## config.mk

```make
export PLATFORM = asap7
export DESIGN_NAME = feature_window_reader
export DESIGN_NICKNAME = d
export VERILOG_FILES = /design/src/rtl/feature_window_reader.sv
export SDC_FILE = /design/constraint.sdc
export NUM_CORES = 1
export LEC_CHECK = 0
export BUFFER_PORTS_ARGS = -buffer_cell BUFx2_ASAP7_75t_R
export CAP_MARGIN = 30
export CORE_AREA = 1 1 32 32.2
export CORNER = WC
export DETAILED_ROUTE_END_ITERATION = 16
export DIE_AREA = 0 0 33 33.2
export GPL_TIMING_DRIVEN = 0
export PLACE_DENSITY_LB_ADDON = 0.1
export SYNTH_ARGS = -nofsm -noshare
export SYNTH_HDL_FRONTEND = slang
export SYNTH_SLANG_ARGS = --single-unit
```

## constraint.sdc

```tcl
# times in ps, capacitances in fF
create_clock -name clk -period 495 [get_ports clk]
set_input_delay 49.5 -clock clk [delete_from_list [all_inputs] [get_ports clk]]
set_output_delay 49.5 -clock clk [all_outputs]
set_load 0.5 [all_outputs]
```

## src/rtl/feature_window_reader.sv

```systemverilog
// feature_window_reader: pops raster-ordered features from an FWFT head and emits 3x3 sliding windows.
// Latency: 1 cycle from accepting a window's bottom-right feature to win_valid.
// Backpressure: win_valid & ~win_ready freezes all outputs and withholds rd_en; 1 window/clk when ready.
// Optional: define STALL_CNT_EN to add the stall_cnt output (saturating count of back-pressured cycles).
module feature_window_reader #(
  parameter int DATA_W = 8,
  parameter int IMG_W  = 28,
  parameter int IMG_H  = 28
) (
  input  logic                clk,
  input  logic                rst,
  input  logic                feature_valid,
  input  logic [DATA_W-1:0]   in_feature,
  output logic                rd_en,
  input  logic                win_ready,
  output logic                win_valid,
  output logic [9*DATA_W-1:0] win_data,
  output logic [15:0]         win_row,
  output logic [15:0]         win_col,
  output logic                frame_done
`ifdef STALL_CNT_EN
  ,
  output logic [31:0]         stall_cnt
`endif
);

  // Line-buffer address width; only the low bits of the column counter index the buffers.
  localparam int          CW       = (IMG_W > 1) ? $clog2(IMG_W) : 1;
  localparam logic [15:0] COL_LAST = 16'(IMG_W - 1);
  localparam logic [15:0] ROW_LAST = 16'(IMG_H - 1);

  // Raster position of the next feature to be accepted.
  logic [15:0] col;
  logic [15:0] row;
  logic [CW-1:0] col_idx;

  // Two previous rows of features; lb1 holds row-1, lb2 holds row-2 at each column.
  logic [DATA_W-1:0] lb1 [IMG_W];
  logic [DATA_W-1:0] lb2 [IMG_W];
  logic [DATA_W-1:0] lb1_rd;
  logic [DATA_W-1:0] lb2_rd;

  // Window register, element (i,j) at index 3*i+j; doubles as the win_data output.
  logic [8:0][DATA_W-1:0] win_q;
  logic [8:0][DATA_W-1:0] win_next;

  logic stall;
  logic accept;
  logic last_col;
  logic last_row;
  logic produce;

  assign col_idx  = col[CW-1:0];
  assign lb1_rd   = lb1[col_idx];
  assign lb2_rd   = lb2[col_idx];

  // A pending window that downstream has not taken blocks any further pop.
  assign stall    = win_valid & ~win_ready;
  assign rd_en    = rst & feature_valid & ~stall;
  assign accept   = rd_en;

  assign last_col = (col == COL_LAST);
  assign last_row = (row == ROW_LAST);

  // Columns 0 and 1 of a row still carry the previous row's tail in the window, so they never emit.
  assign produce  = (row >= 16'd2) && (col >= 16'd2);

  // Shift left by one column; the new right column is {row-2, row-1, current} at this column.
  assign win_next = {in_feature, win_q[8], win_q[7],
                     lb1_rd,     win_q[5], win_q[4],
                     lb2_rd,     win_q[2], win_q[1]};

  assign win_data = win_q;

  // Raster counters: advance on every accepted feature, wrapping at row and frame ends.
  always_ff @(posedge clk or negedge rst) begin
    if (!rst) begin
      col <= '0;
      row <= '0;
    end else if (accept) begin
      if (last_col) begin
        col <= '0;
        row <= last_row ? 16'd0 : row + 16'd1;
      end else begin
        col <= col + 16'd1;
      end
    end
  end

  // Line buffers carry no reset; stale data is never emitted because of the column/row gating.
  always_ff @(posedge clk) begin
    if (accept) begin
      lb2[col_idx] <= lb1_rd;
      lb1[col_idx] <= in_feature;
    end
  end

  // Window register shifts once per accepted feature.
  always_ff @(posedge clk or negedge rst) begin
    if (!rst) begin
      win_q <= '0;
    end else if (accept) begin
      win_q <= win_next;
    end
  end

  // Output handshake: a window is raised one cycle after its last feature and held until taken.
  always_ff @(posedge clk or negedge rst) begin
    if (!rst) begin
      win_valid  <= 1'b0;
      frame_done <= 1'b0;
      win_row    <= '0;
      win_col    <= '0;
    end else if (accept) begin
      win_valid  <= produce;
      frame_done <= produce & last_row & last_col;
      if (produce) begin
        win_row <= row - 16'd1;
        win_col <= col - 16'd1;
      end
    end else if (win_valid && win_ready) begin
      win_valid  <= 1'b0;
      frame_done <= 1'b0;
    end
  end

`ifdef STALL_CNT_EN
  // Saturating count of cycles where a feature waited only because downstream held us off.
  always_ff @(posedge clk or negedge rst) begin
    if (!rst) begin
      stall_cnt <= '0;
    end else if (feature_valid && !rd_en && (stall_cnt != 32'hFFFF_FFFF)) begin
      stall_cnt <= stall_cnt + 32'd1;
    end
  end
`endif

endmodule

```

==> results.toml, run 1 <==
[status]
status = "finished, violations left"
violations = "setup timing"

[timing]
timing.final.max_slew_violations = 0
period_minus_slack_ps = 576
period_share_pct = 116
rsz0062_at_grt = "yes"
max_freq_mhz = 1730
slew_headroom_pct = 57.8
skew_ps = 14.3
finalSetupViolations = 498
finalHoldWorstSlack_ps = 6.95
worst_pin_slew_ps = 135
finalHoldViolCount = 0
setup_slack_ps = -81.5

[pwr]
p_leak_nw = 5620
power_density_nw_per_um2 = 13000
p_total_w = 0.00603
vdd_drop_max_mv = 4.41

[setup_path]
worstPathRequired_ps = 617
arrival_ps = 698
cp-start-kind = "register"
cp_max_fo = 10
path_class = "register to register"
critPathCaptureType = "register"

[logic_synthesis]
async_reset_ff_share_pct = 23.5
synthFlopType = "DFFHQNx1"
synth_cell_type_count = 38
ys_seq_elements = 586
yosysSeqAreaShare_pct = 45.7
ys_warn_count = 1
synth_area_um2 = 400
synthesis.instances = 3053
synth_largest_area_cell = "DFFHQNx1"
postSynthAreaPerCell_um2 = 0.131
yosysMostFrequentCell = "AO21x1"
synth_common_cells = "AO21x1 (536), DFFHQNx1 (448), NOR2x1 (366)"
synth_top_area_share_pct = 32.6
synth_area_leaders = "DFFHQNx1 (33%), DFFASRHQNx1 (13%), AO21x1 (12%)"

[floorplan]
dieArea_um2 = 1100
io_pins = 119
initial_utilization_pct = 41.7
die_x_um = 33
placeableCoreArea_um2 = 961
rows = 115
die_y_um = 33.2

[finish]
final_area_um2 = 464
areaGrowthSynthToFinish_pct = 16.0
layoutNonFillerInstCount = 3763
drive_above_1_share_pct = 31.9
insertedDiodeCount = 0
fin_nets = 3462

[drt]
drt-initial-drc-count = 906
vias_per_cell = 8.07
vias = 30400
routed_wl_mm = 13.0
first_pass_iters = 6
final_antenna_net_count = 0
drc = 0
wl_per_cell_um = 3.45

[place]
dp_slack_ps = -237
gp_congestion = 0.637
place_area_um2 = 426
dp.cells = 3590
post-dp-hpwl_mm = 9.28
port_buffers = 110

[cts]
clk_latency_ps = 139
cts_buffers = 36
cts_sinks = 586
cts.clk_slew.worst_paths_ps = 23
root_buffer = "BUFx8"
cts_tree = "done"
clock_path_buffers = 3
htreeDepth = 2

[global_route]
gr-usage-all-layers_pct = 13.6
grt_max_degree = 56
grt.overflow.total = 0
grt_pass1_vias = 25700
grt_first_pass_wirelength_mm = 17.6

[worst_hold_path]
min_path_type = "input pin to register"

[job]
maxCapViolations = 0
## state kept, by name, indices dropped and copies added, names as in the netlist
| name | cells |
|---|---|
| lb1 | 224 |
| lb2 | 224 |
| win_data | 72 |
| col | 16 |
| row | 16 |
| win_col | 16 |
| win_row | 16 |
| frame_done | 1 |
| win_valid | 1 |
## path summary, 6_finish.rpt
path / startpoint / to / slack [ps] / depth (start not counted)
max: col[1] / win_data[18] / -81 / 10
min: in_feature[1] / lb1[1][1] / 7 / 3
max reg2reg: col[1] / win_data[18] / -81 / 10
min reg2reg: frame_done / frame_done / 85 / 1
max in group asynchronous: rst / col[2] / 419 / 5
min in group asynchronous: rst / win_row[11] / 18 / 5
## cell type report
cell class / count / area (um^2)
plain buffers: 252 / 29.8
clock buffers: 54 / 15.1
clock inverters: 9 / 1.01
fillers: 4972 / 497
inverters: 272 / 12.1
multi-input cells: 1940 / 189
flip-flops and latches: 586 / 183
well taps: 288 / 8.40
tie cells: 138 / 6.04
repair buffers: 224 / 20.0
## what timing repair did
item,in CTS,in global routing
gates cloned,3,12
pin swaps,23,38
endpoints found under the setup margin,567,509
endpoints found under the hold margin,187,44
hold buffers,18,4
setup buffers,36,40
## stage by stage
step	TNS (ps)	utilization [%]
after detailed placement	-89776	44.3
after global placement	-277118	44.2
after global routing	-18811	48.3
after floorplan	-230	-
final	-15925	48.3
after CTS	-15079	47.1
## report_power, final
group / leakage, nW / total [W] / switching [W] / internal [W]
clock: 340 / 0.000920 / 0.000407 / 0.000513
sequential: 1780 / 0.00215 / 0.000283 / 0.00187
combinational: 3510 / 0.00296 / 0.00147 / 0.00148
total: 5620 / 0.00603 / 0.00216 / 0.00386
## routing by layer
layer / GRT usage (%) / vias up / wire, um
M1: - / 10700 / -
M7: 0.111 / - / 9
M4: 3.89 / 206 / 1480
M5: 2.30 / 4 / 298
M6: 0.0795 / 4 / 8
M2: 32.8 / 17200 / 5000
M3: 27.4 / 2275 / 6180
## critical path, cell delays in order, from the launching register on
cell and delay (ps):
DFFASRHQNx1 93, BUFx6f 40, BUFx12f 33, BUFx6f 40
BUFx12f 39, OA211x2 50, AO21x1 39, AO21x1 36
OR4x1 79, OA211x2 68, BUFx2 30
## cell families (layout without fill, tap and decap cells)
kind of cell | count (synthesis) | in the layout | synth area share (%)
AO/OA/AOI/OAI | 923 | 923 | 23.1
XOR/XNOR | 56 | 56 | 2.24
buffers and inverters | 526 | 811 | 7.66
flip-flops | 586 | 586 | 45.7
AND/OR/NAND/NOR | 961 | 961 | 21.3
other | 1 | 138 | 0.0109
## cells in the final DEF, fill, tap and decap left out, drive strengths merged, types with 87 or more instances in the layout
cell | synthesis | routed
AO21 | 537 | 537
BUF | 254 | 530
OA21 | 124 | 124
OA211 | 141 | 141
TIEHI | 1 | 138
AND3 | 87 | 87
INV | 272 | 280
NOR2 | 366 | 366
DFFASRHQN | 138 | 138
AND2 | 149 | 149
NAND2 | 269 | 269
DFFHQN | 448 | 448
(Power assumes the default switching activity.)
==> run 2: changes to the inputs <==
--- a/config.mk
+++ b/config.mk
@@ -7,10 +7,10 @@
 export LEC_CHECK = 0
 export BUFFER_PORTS_ARGS = -buffer_cell BUFx2_ASAP7_75t_R
 export CAP_MARGIN = 30
-export CORE_AREA = 1 1 32 32.2
+export CORE_AREA = 1 1 35.7 29
 export CORNER = WC
 export DETAILED_ROUTE_END_ITERATION = 16
-export DIE_AREA = 0 0 33 33.2
+export DIE_AREA = 0 0 36.7 30
 export GPL_TIMING_DRIVEN = 0
 export PLACE_DENSITY_LB_ADDON = 0.1
 export SYNTH_ARGS = -nofsm -noshare
==> constraint.sdc (replaced) <==
# times in ps, capacitances in fF
create_clock -name clk -period 720 [get_ports clk]
set_input_delay 72 -clock clk [delete_from_list [all_inputs] [get_ports clk]]
set_output_delay 72 -clock clk [all_outputs]
set_load 0.5 [all_outputs]
==> run 2 against run 1 <==
Net effect: the run now ends clean; global-route usage shrank 0.11 points; worst setup slack gained 100 ps; cell count shrank 3.4%; combinational power shrank 42%; fmax shrank 18%; register-to-register slack gained 100 ps; clock skew shrank 0.84 ps; die area grew 0.49%; critical path depth shrank 1; core utilization shrank 3.0 points; sequential power shrank 31%; power shrank 37%; largest cell class unchanged.
==> results.toml, run 2 (synthesis results as in run 1) <==
[job]
maxCapViolations = 0

[drt]
drc = 0
final_antenna_net_count = 0
drt-initial-drc-count = 754
wl_m2_mm = 5.13
routed_wl_mm = 12.7
vias_per_cell = 8.28
first_pass_iters = 4
dr_wl_m3_mm = 5.45
wl_per_cell_um = 3.50
top_layer_used = "M6"
wl_m4_mm = 1.88
vias = 30100

[cts]
cts_buffers = 35
cts_tree = "done"
root_buffer = "BUFx8"
clk_latency_ps = 137
cts_sinks = 586
clock_path_buffers = 3
htreeDepth = 2
cts.clk_slew.worst_paths_ps = 25

[global_route]
grt_pass1_vias = 25300
grt_first_pass_wirelength_mm = 17.5
gr-usage-all-layers_pct = 13.5
grt.overflow.total = 0
grt_max_degree = 53

[status]
status = "complete, no violations"

[setup_path]
arrival_ps = 821
cp-start-kind = "register"
r2r_cells = 9
path_class = "register to register"
worstPathRequired_ps = 841
cp_max_fo = 10
critPathCaptureType = "register"

[finish]
areaGrowthSynthToFinish_pct = 9.26
layout_commonest_cell = "AO21x1"
drive_above_1_share_pct = 29.1
insertedDiodeCount = 0
n_fill_cell = 4820
most-common-layout-cells = "AO21x1 (536), DFFHQNx1 (448), BUFx2 (367)"
fin_nets = 3365

[pwr]
p_leak_nw = 4920
vdd_drop_max_mv = 3.57
power_density_nw_per_um2 = 8620

[floorplan]
io_pins = 119
die_x_um = 36.7
initial_utilization_pct = 41.5
rows = 103
die_y_um = 30
dieArea_um2 = 1100
placeableCoreArea_um2 = 964

[timing]
finalHoldViolCount = 0
tns_ps = 0
period_minus_slack_ps = 701
max_freq_mhz = 1430
period_share_pct = 97.3
skew_ps = 13.5
rsz0062_at_grt = "no"
slew_headroom_pct = 36.2
finalSetupViolations = 0
worst_pin_slew_ps = 204
finalHoldWorstSlack_ps = 3.59
timing.final.max_slew_violations = 0

[place]
port_buffers = 110
post-dp-hpwl_mm = 9.36
gp_congestion = 0.635

[worst_hold_path]
min_path_type = "input pin to register"
hold_path_depth = 2
## run 2: cell types whose count changed in the layout (fill, tap and decap cells not counted), sizes merged
cell  delta
BUF    -102
INV      +3
## run 2: path summary, 6_finish.rpt
| check | startpoint | end | slack, ps |
|---|---|---|---|
| min | in_feature[1] | lb1[0][1] | 4 |
| max in group asynchronous | rst | win_data[13] | 565 |
| max reg2reg | col[1] | win_data[23] | 19 |
| max | col[1] | win_data[23] | 19 |
| min reg2reg | frame_done | frame_done | 83 |
| min in group asynchronous | rst | row[15] | 32 |
## run 2: routing by layer
metal  vias to the layer above  GRT usage (%)
M1                       10500              -
M2                       16900           33.9
M3                        2439           24.4
M4                         228           6.37
M5                          18           1.90
M6                           0         0.0668
M7                           -              0
## run 2: repair_timing
item	4_1_cts	5_1_grt
hold buffers	10	4
hold endpoints to repair	70	8
endpoints found under the setup margin	0	5
setup buffers	0	0
## run 2: worst max-delay path, cell delays in order (launching register included)
cell and delay (ps):
DFFASRHQNx1 115, INVx1 48, BUFx2 72, BUFx2 96
BUFx2 91, AOI21x1 41, AO32x1 54, OR3x1 53
AO22x1 54, OA22x2 44
## run 2: cell type report
type | count | area (um^2) | area share [%]
Sequential cell | 586 | 183 | 41.8
Multi-Input combinational cell | 1940 | 187 | 42.7
Inverter | 272 | 11.9 | 2.73
Timing Repair Buffer | 126 | 10.1 | 2.30
Clock inverter | 12 | 1.24 | 0.283
Tap cell | 258 | 7.52 | 1.72
Tie cell | 138 | 6.04 | 1.38
Clock buffer | 48 | 12.2 | 2.79
Buffer | 254 | 18.7 | 4.28
## run 2: power by group
group	total (W)	internal [W]	leakage [nW]	switching [W]
sequential	0.00148	0.00129	1780	0.000196
combinational	0.00173	0.000795	2870	0.000935
clock	0.000556	0.000282	277	0.000273
total	0.00377	0.00236	4920	0.00140
## run 2: per-stage QoR
| stage | cell area, um^2 | total power, W | util [%] | setup WS, ps | instances |
|---|---|---|---|---|---|
| after global placement | 422 | 0.00319 | 43.8 | -373 | 3558 |
| after detailed placement | 423 | 0.00320 | 43.9 | 17.5 | 3560 |
| after floorplan | 406 | 0.00279 | - | 158 | 3190 |
| final | 437 | 0.00377 | 45.4 | 19.1 | 3634 |
| after global routing | 437 | 0.00387 | 45.4 | 11.3 | 3634 |
| after CTS | 437 | 0.00374 | 45.3 | 22.6 | 3630 |
==> run 3: changes to the inputs <==
--- a/config.mk
+++ b/config.mk
@@ -13,6 +13,7 @@
 export DIE_AREA = 0 0 36.7 30
 export GPL_TIMING_DRIVEN = 0
 export PLACE_DENSITY_LB_ADDON = 0.1
+export SETUP_SLACK_MARGIN = 5.0
 export SYNTH_ARGS = -nofsm -noshare
 export SYNTH_HDL_FRONTEND = slang
 export SYNTH_SLANG_ARGS = --single-unit
==> constraint.sdc (replaced) <==
# times in ps, capacitances in fF
create_clock -name clk -period 690 [get_ports clk]
set_input_delay 69 -clock clk [delete_from_list [all_inputs] [get_ports clk]]
set_output_delay 69 -clock clk [all_outputs]
set_load 0.5 [all_outputs]
==> run 3 against run 2 <==
Net effect: power grew 4.4%; sequential power grew 5%; sequential share of layout area is essentially flat; hold slack gained 7.3 ps; clock-buffer cell count is the same; fmax grew 2.2%; global-route usage is essentially flat; clock power grew 4.1%.
==> results.toml, run 3 (synthesis results as in run 1) <==
[status]
status = "complete, no violations"

[timing]
period_minus_slack_ps = 686
finalHoldViolCount = 0
finalSetupViolations = 0
worst_pin_slew_ps = 208
rsz0062_at_grt = "no"
finalHoldWorstSlack_ps = 10.9
tns_ps = 0
setup_slack_ps = 4.15
max_freq_mhz = 1460
skew_ps = 15.5
slew_headroom_pct = 34.9
period_share_pct = 99.4
timing.final.max_slew_violations = 0

[drt]
vias = 30000
drt-initial-drc-count = 788
first_pass_iters = 4
routed_wl_mm = 12.7
final_antenna_net_count = 0
drc = 0
wl_per_cell_um = 3.50
vias_per_cell = 8.25

[global_route]
grt_pass1_vias = 25300
grt.overflow.total = 0
grt_first_pass_wirelength_mm = 17.5
gr-usage-all-layers_pct = 13.5
grt_max_degree = 53

[place]
dp_slack_ps = -9.49
dp.cells = 3560
port_buffers = 110
post-dp-hpwl_mm = 9.36
gp_congestion = 0.635

[cts]
clk_latency_ps = 138
cts.clk_slew.worst_paths_ps = 25
cts_tree = "done"
cts_sinks = 586
cts_buffers = 35
root_buffer = "BUFx8"
post-cts-setup-buffer-count = 0
htreeDepth = 2
clock_path_buffers = 3

[pwr]
power_density_nw_per_um2 = 9000
vdd_drop_max_mv = 3.73
p_leak_nw = 4930
p_total_w = 0.00394

[floorplan]
die_y_um = 30
dieArea_um2 = 1100
rows = 103
die_x_um = 36.7
initial_utilization_pct = 41.5
placeableCoreArea_um2 = 964
io_pins = 119

[finish]
n_fill_cell = 4824
insertedDiodeCount = 0
fin_nets = 3366
layout_commonest_cell = "AO21x1"
layoutNonFillerInstCount = 3635
areaGrowthSynthToFinish_pct = 9.33
drive_above_1_share_pct = 29.2
most-common-layout-cells = "AO21x1 (536), DFFHQNx1 (448), NOR2x1 (366)"

[job]
maxCapViolations = 0

[setup_path]
worstPathRequired_ps = 811
crit_path_frequent_cell = "BUFx2"
cp_cell_sequence = "BUFx3, BUFx2, BUFx2, BUFx2, NAND2x1, OA211x2, OR4x1, AO22x1, OA22x2"
cp_num_buf_inv = 4
path_class = "register to register"
arrival_ps = 807
critPathCaptureType = "register"
crit_family = "buffers and inverters"
cp_max_fo = 10
cp-start-kind = "register"
crit_slowest_cell = "DFFASRHQNx1"
max_stage_delay_ps = 108

[worst_hold_path]
min_path_type = "input pin to register"
## run 3: layer usage
metal,routed length (um),track usage (%),share of wire (%)
M7,0,0,0
M6,26,0.0668,0.20
M5,238,1.90,1.9
M4,1890,6.37,15
M3,5440,24.4,43
M2,5120,33.9,40
## run 3: what timing repair did
item | in CTS | in global routing
hold buffers | 15 | 0
endpoints found under the setup margin | 11 | 85
hold endpoints to repair | 106 | 0
## run 3: report_power, final
part	switching, W	internal, W	total, W
combinational	0.000976	0.000832	0.00181
clock	0.000285	0.000294	0.000579
sequential	0.000204	0.00134	0.00155
## run 3: path summary, 6_finish.rpt
path	from	to	slack, ps	cells past startpoint
setup / recovery	col[1]	win_data[17]	4	9
hold / removal	in_feature[4]	lb1[3][4]	11	2
setup reg to reg	col[1]	win_data[17]	4	9
hold reg to reg	frame_done	frame_done	83	1
max in group asynchronous	rst	win_data[13]	538	6
min in group asynchronous	rst	row[15]	29	5
## run 3: layout make-up
class / instances / area [um^2] / area share, %
multi-input combinational: 1940 / 187 / 42.7
tie: 138 / 6.04 / 1.38
tap: 258 / 7.52 / 1.72
timing repair buffer: 127 / 10.1 / 2.32
buffer: 254 / 18.8 / 4.30
clock buffer: 48 / 12.2 / 2.79
inverter: 272 / 12.0 / 2.74
sequential: 586 / 183 / 41.8
clock inverter: 12 / 1.24 / 0.283
## run 3: per-stage QoR
stage | instance area [um^2] | util [%]
after floorplan | 406 | -
after global placement | 422 | 43.8
after detailed placement | 423 | 43.9
after CTS | 437 | 45.4
after global routing | 438 | 45.4
final | 438 | 45.4
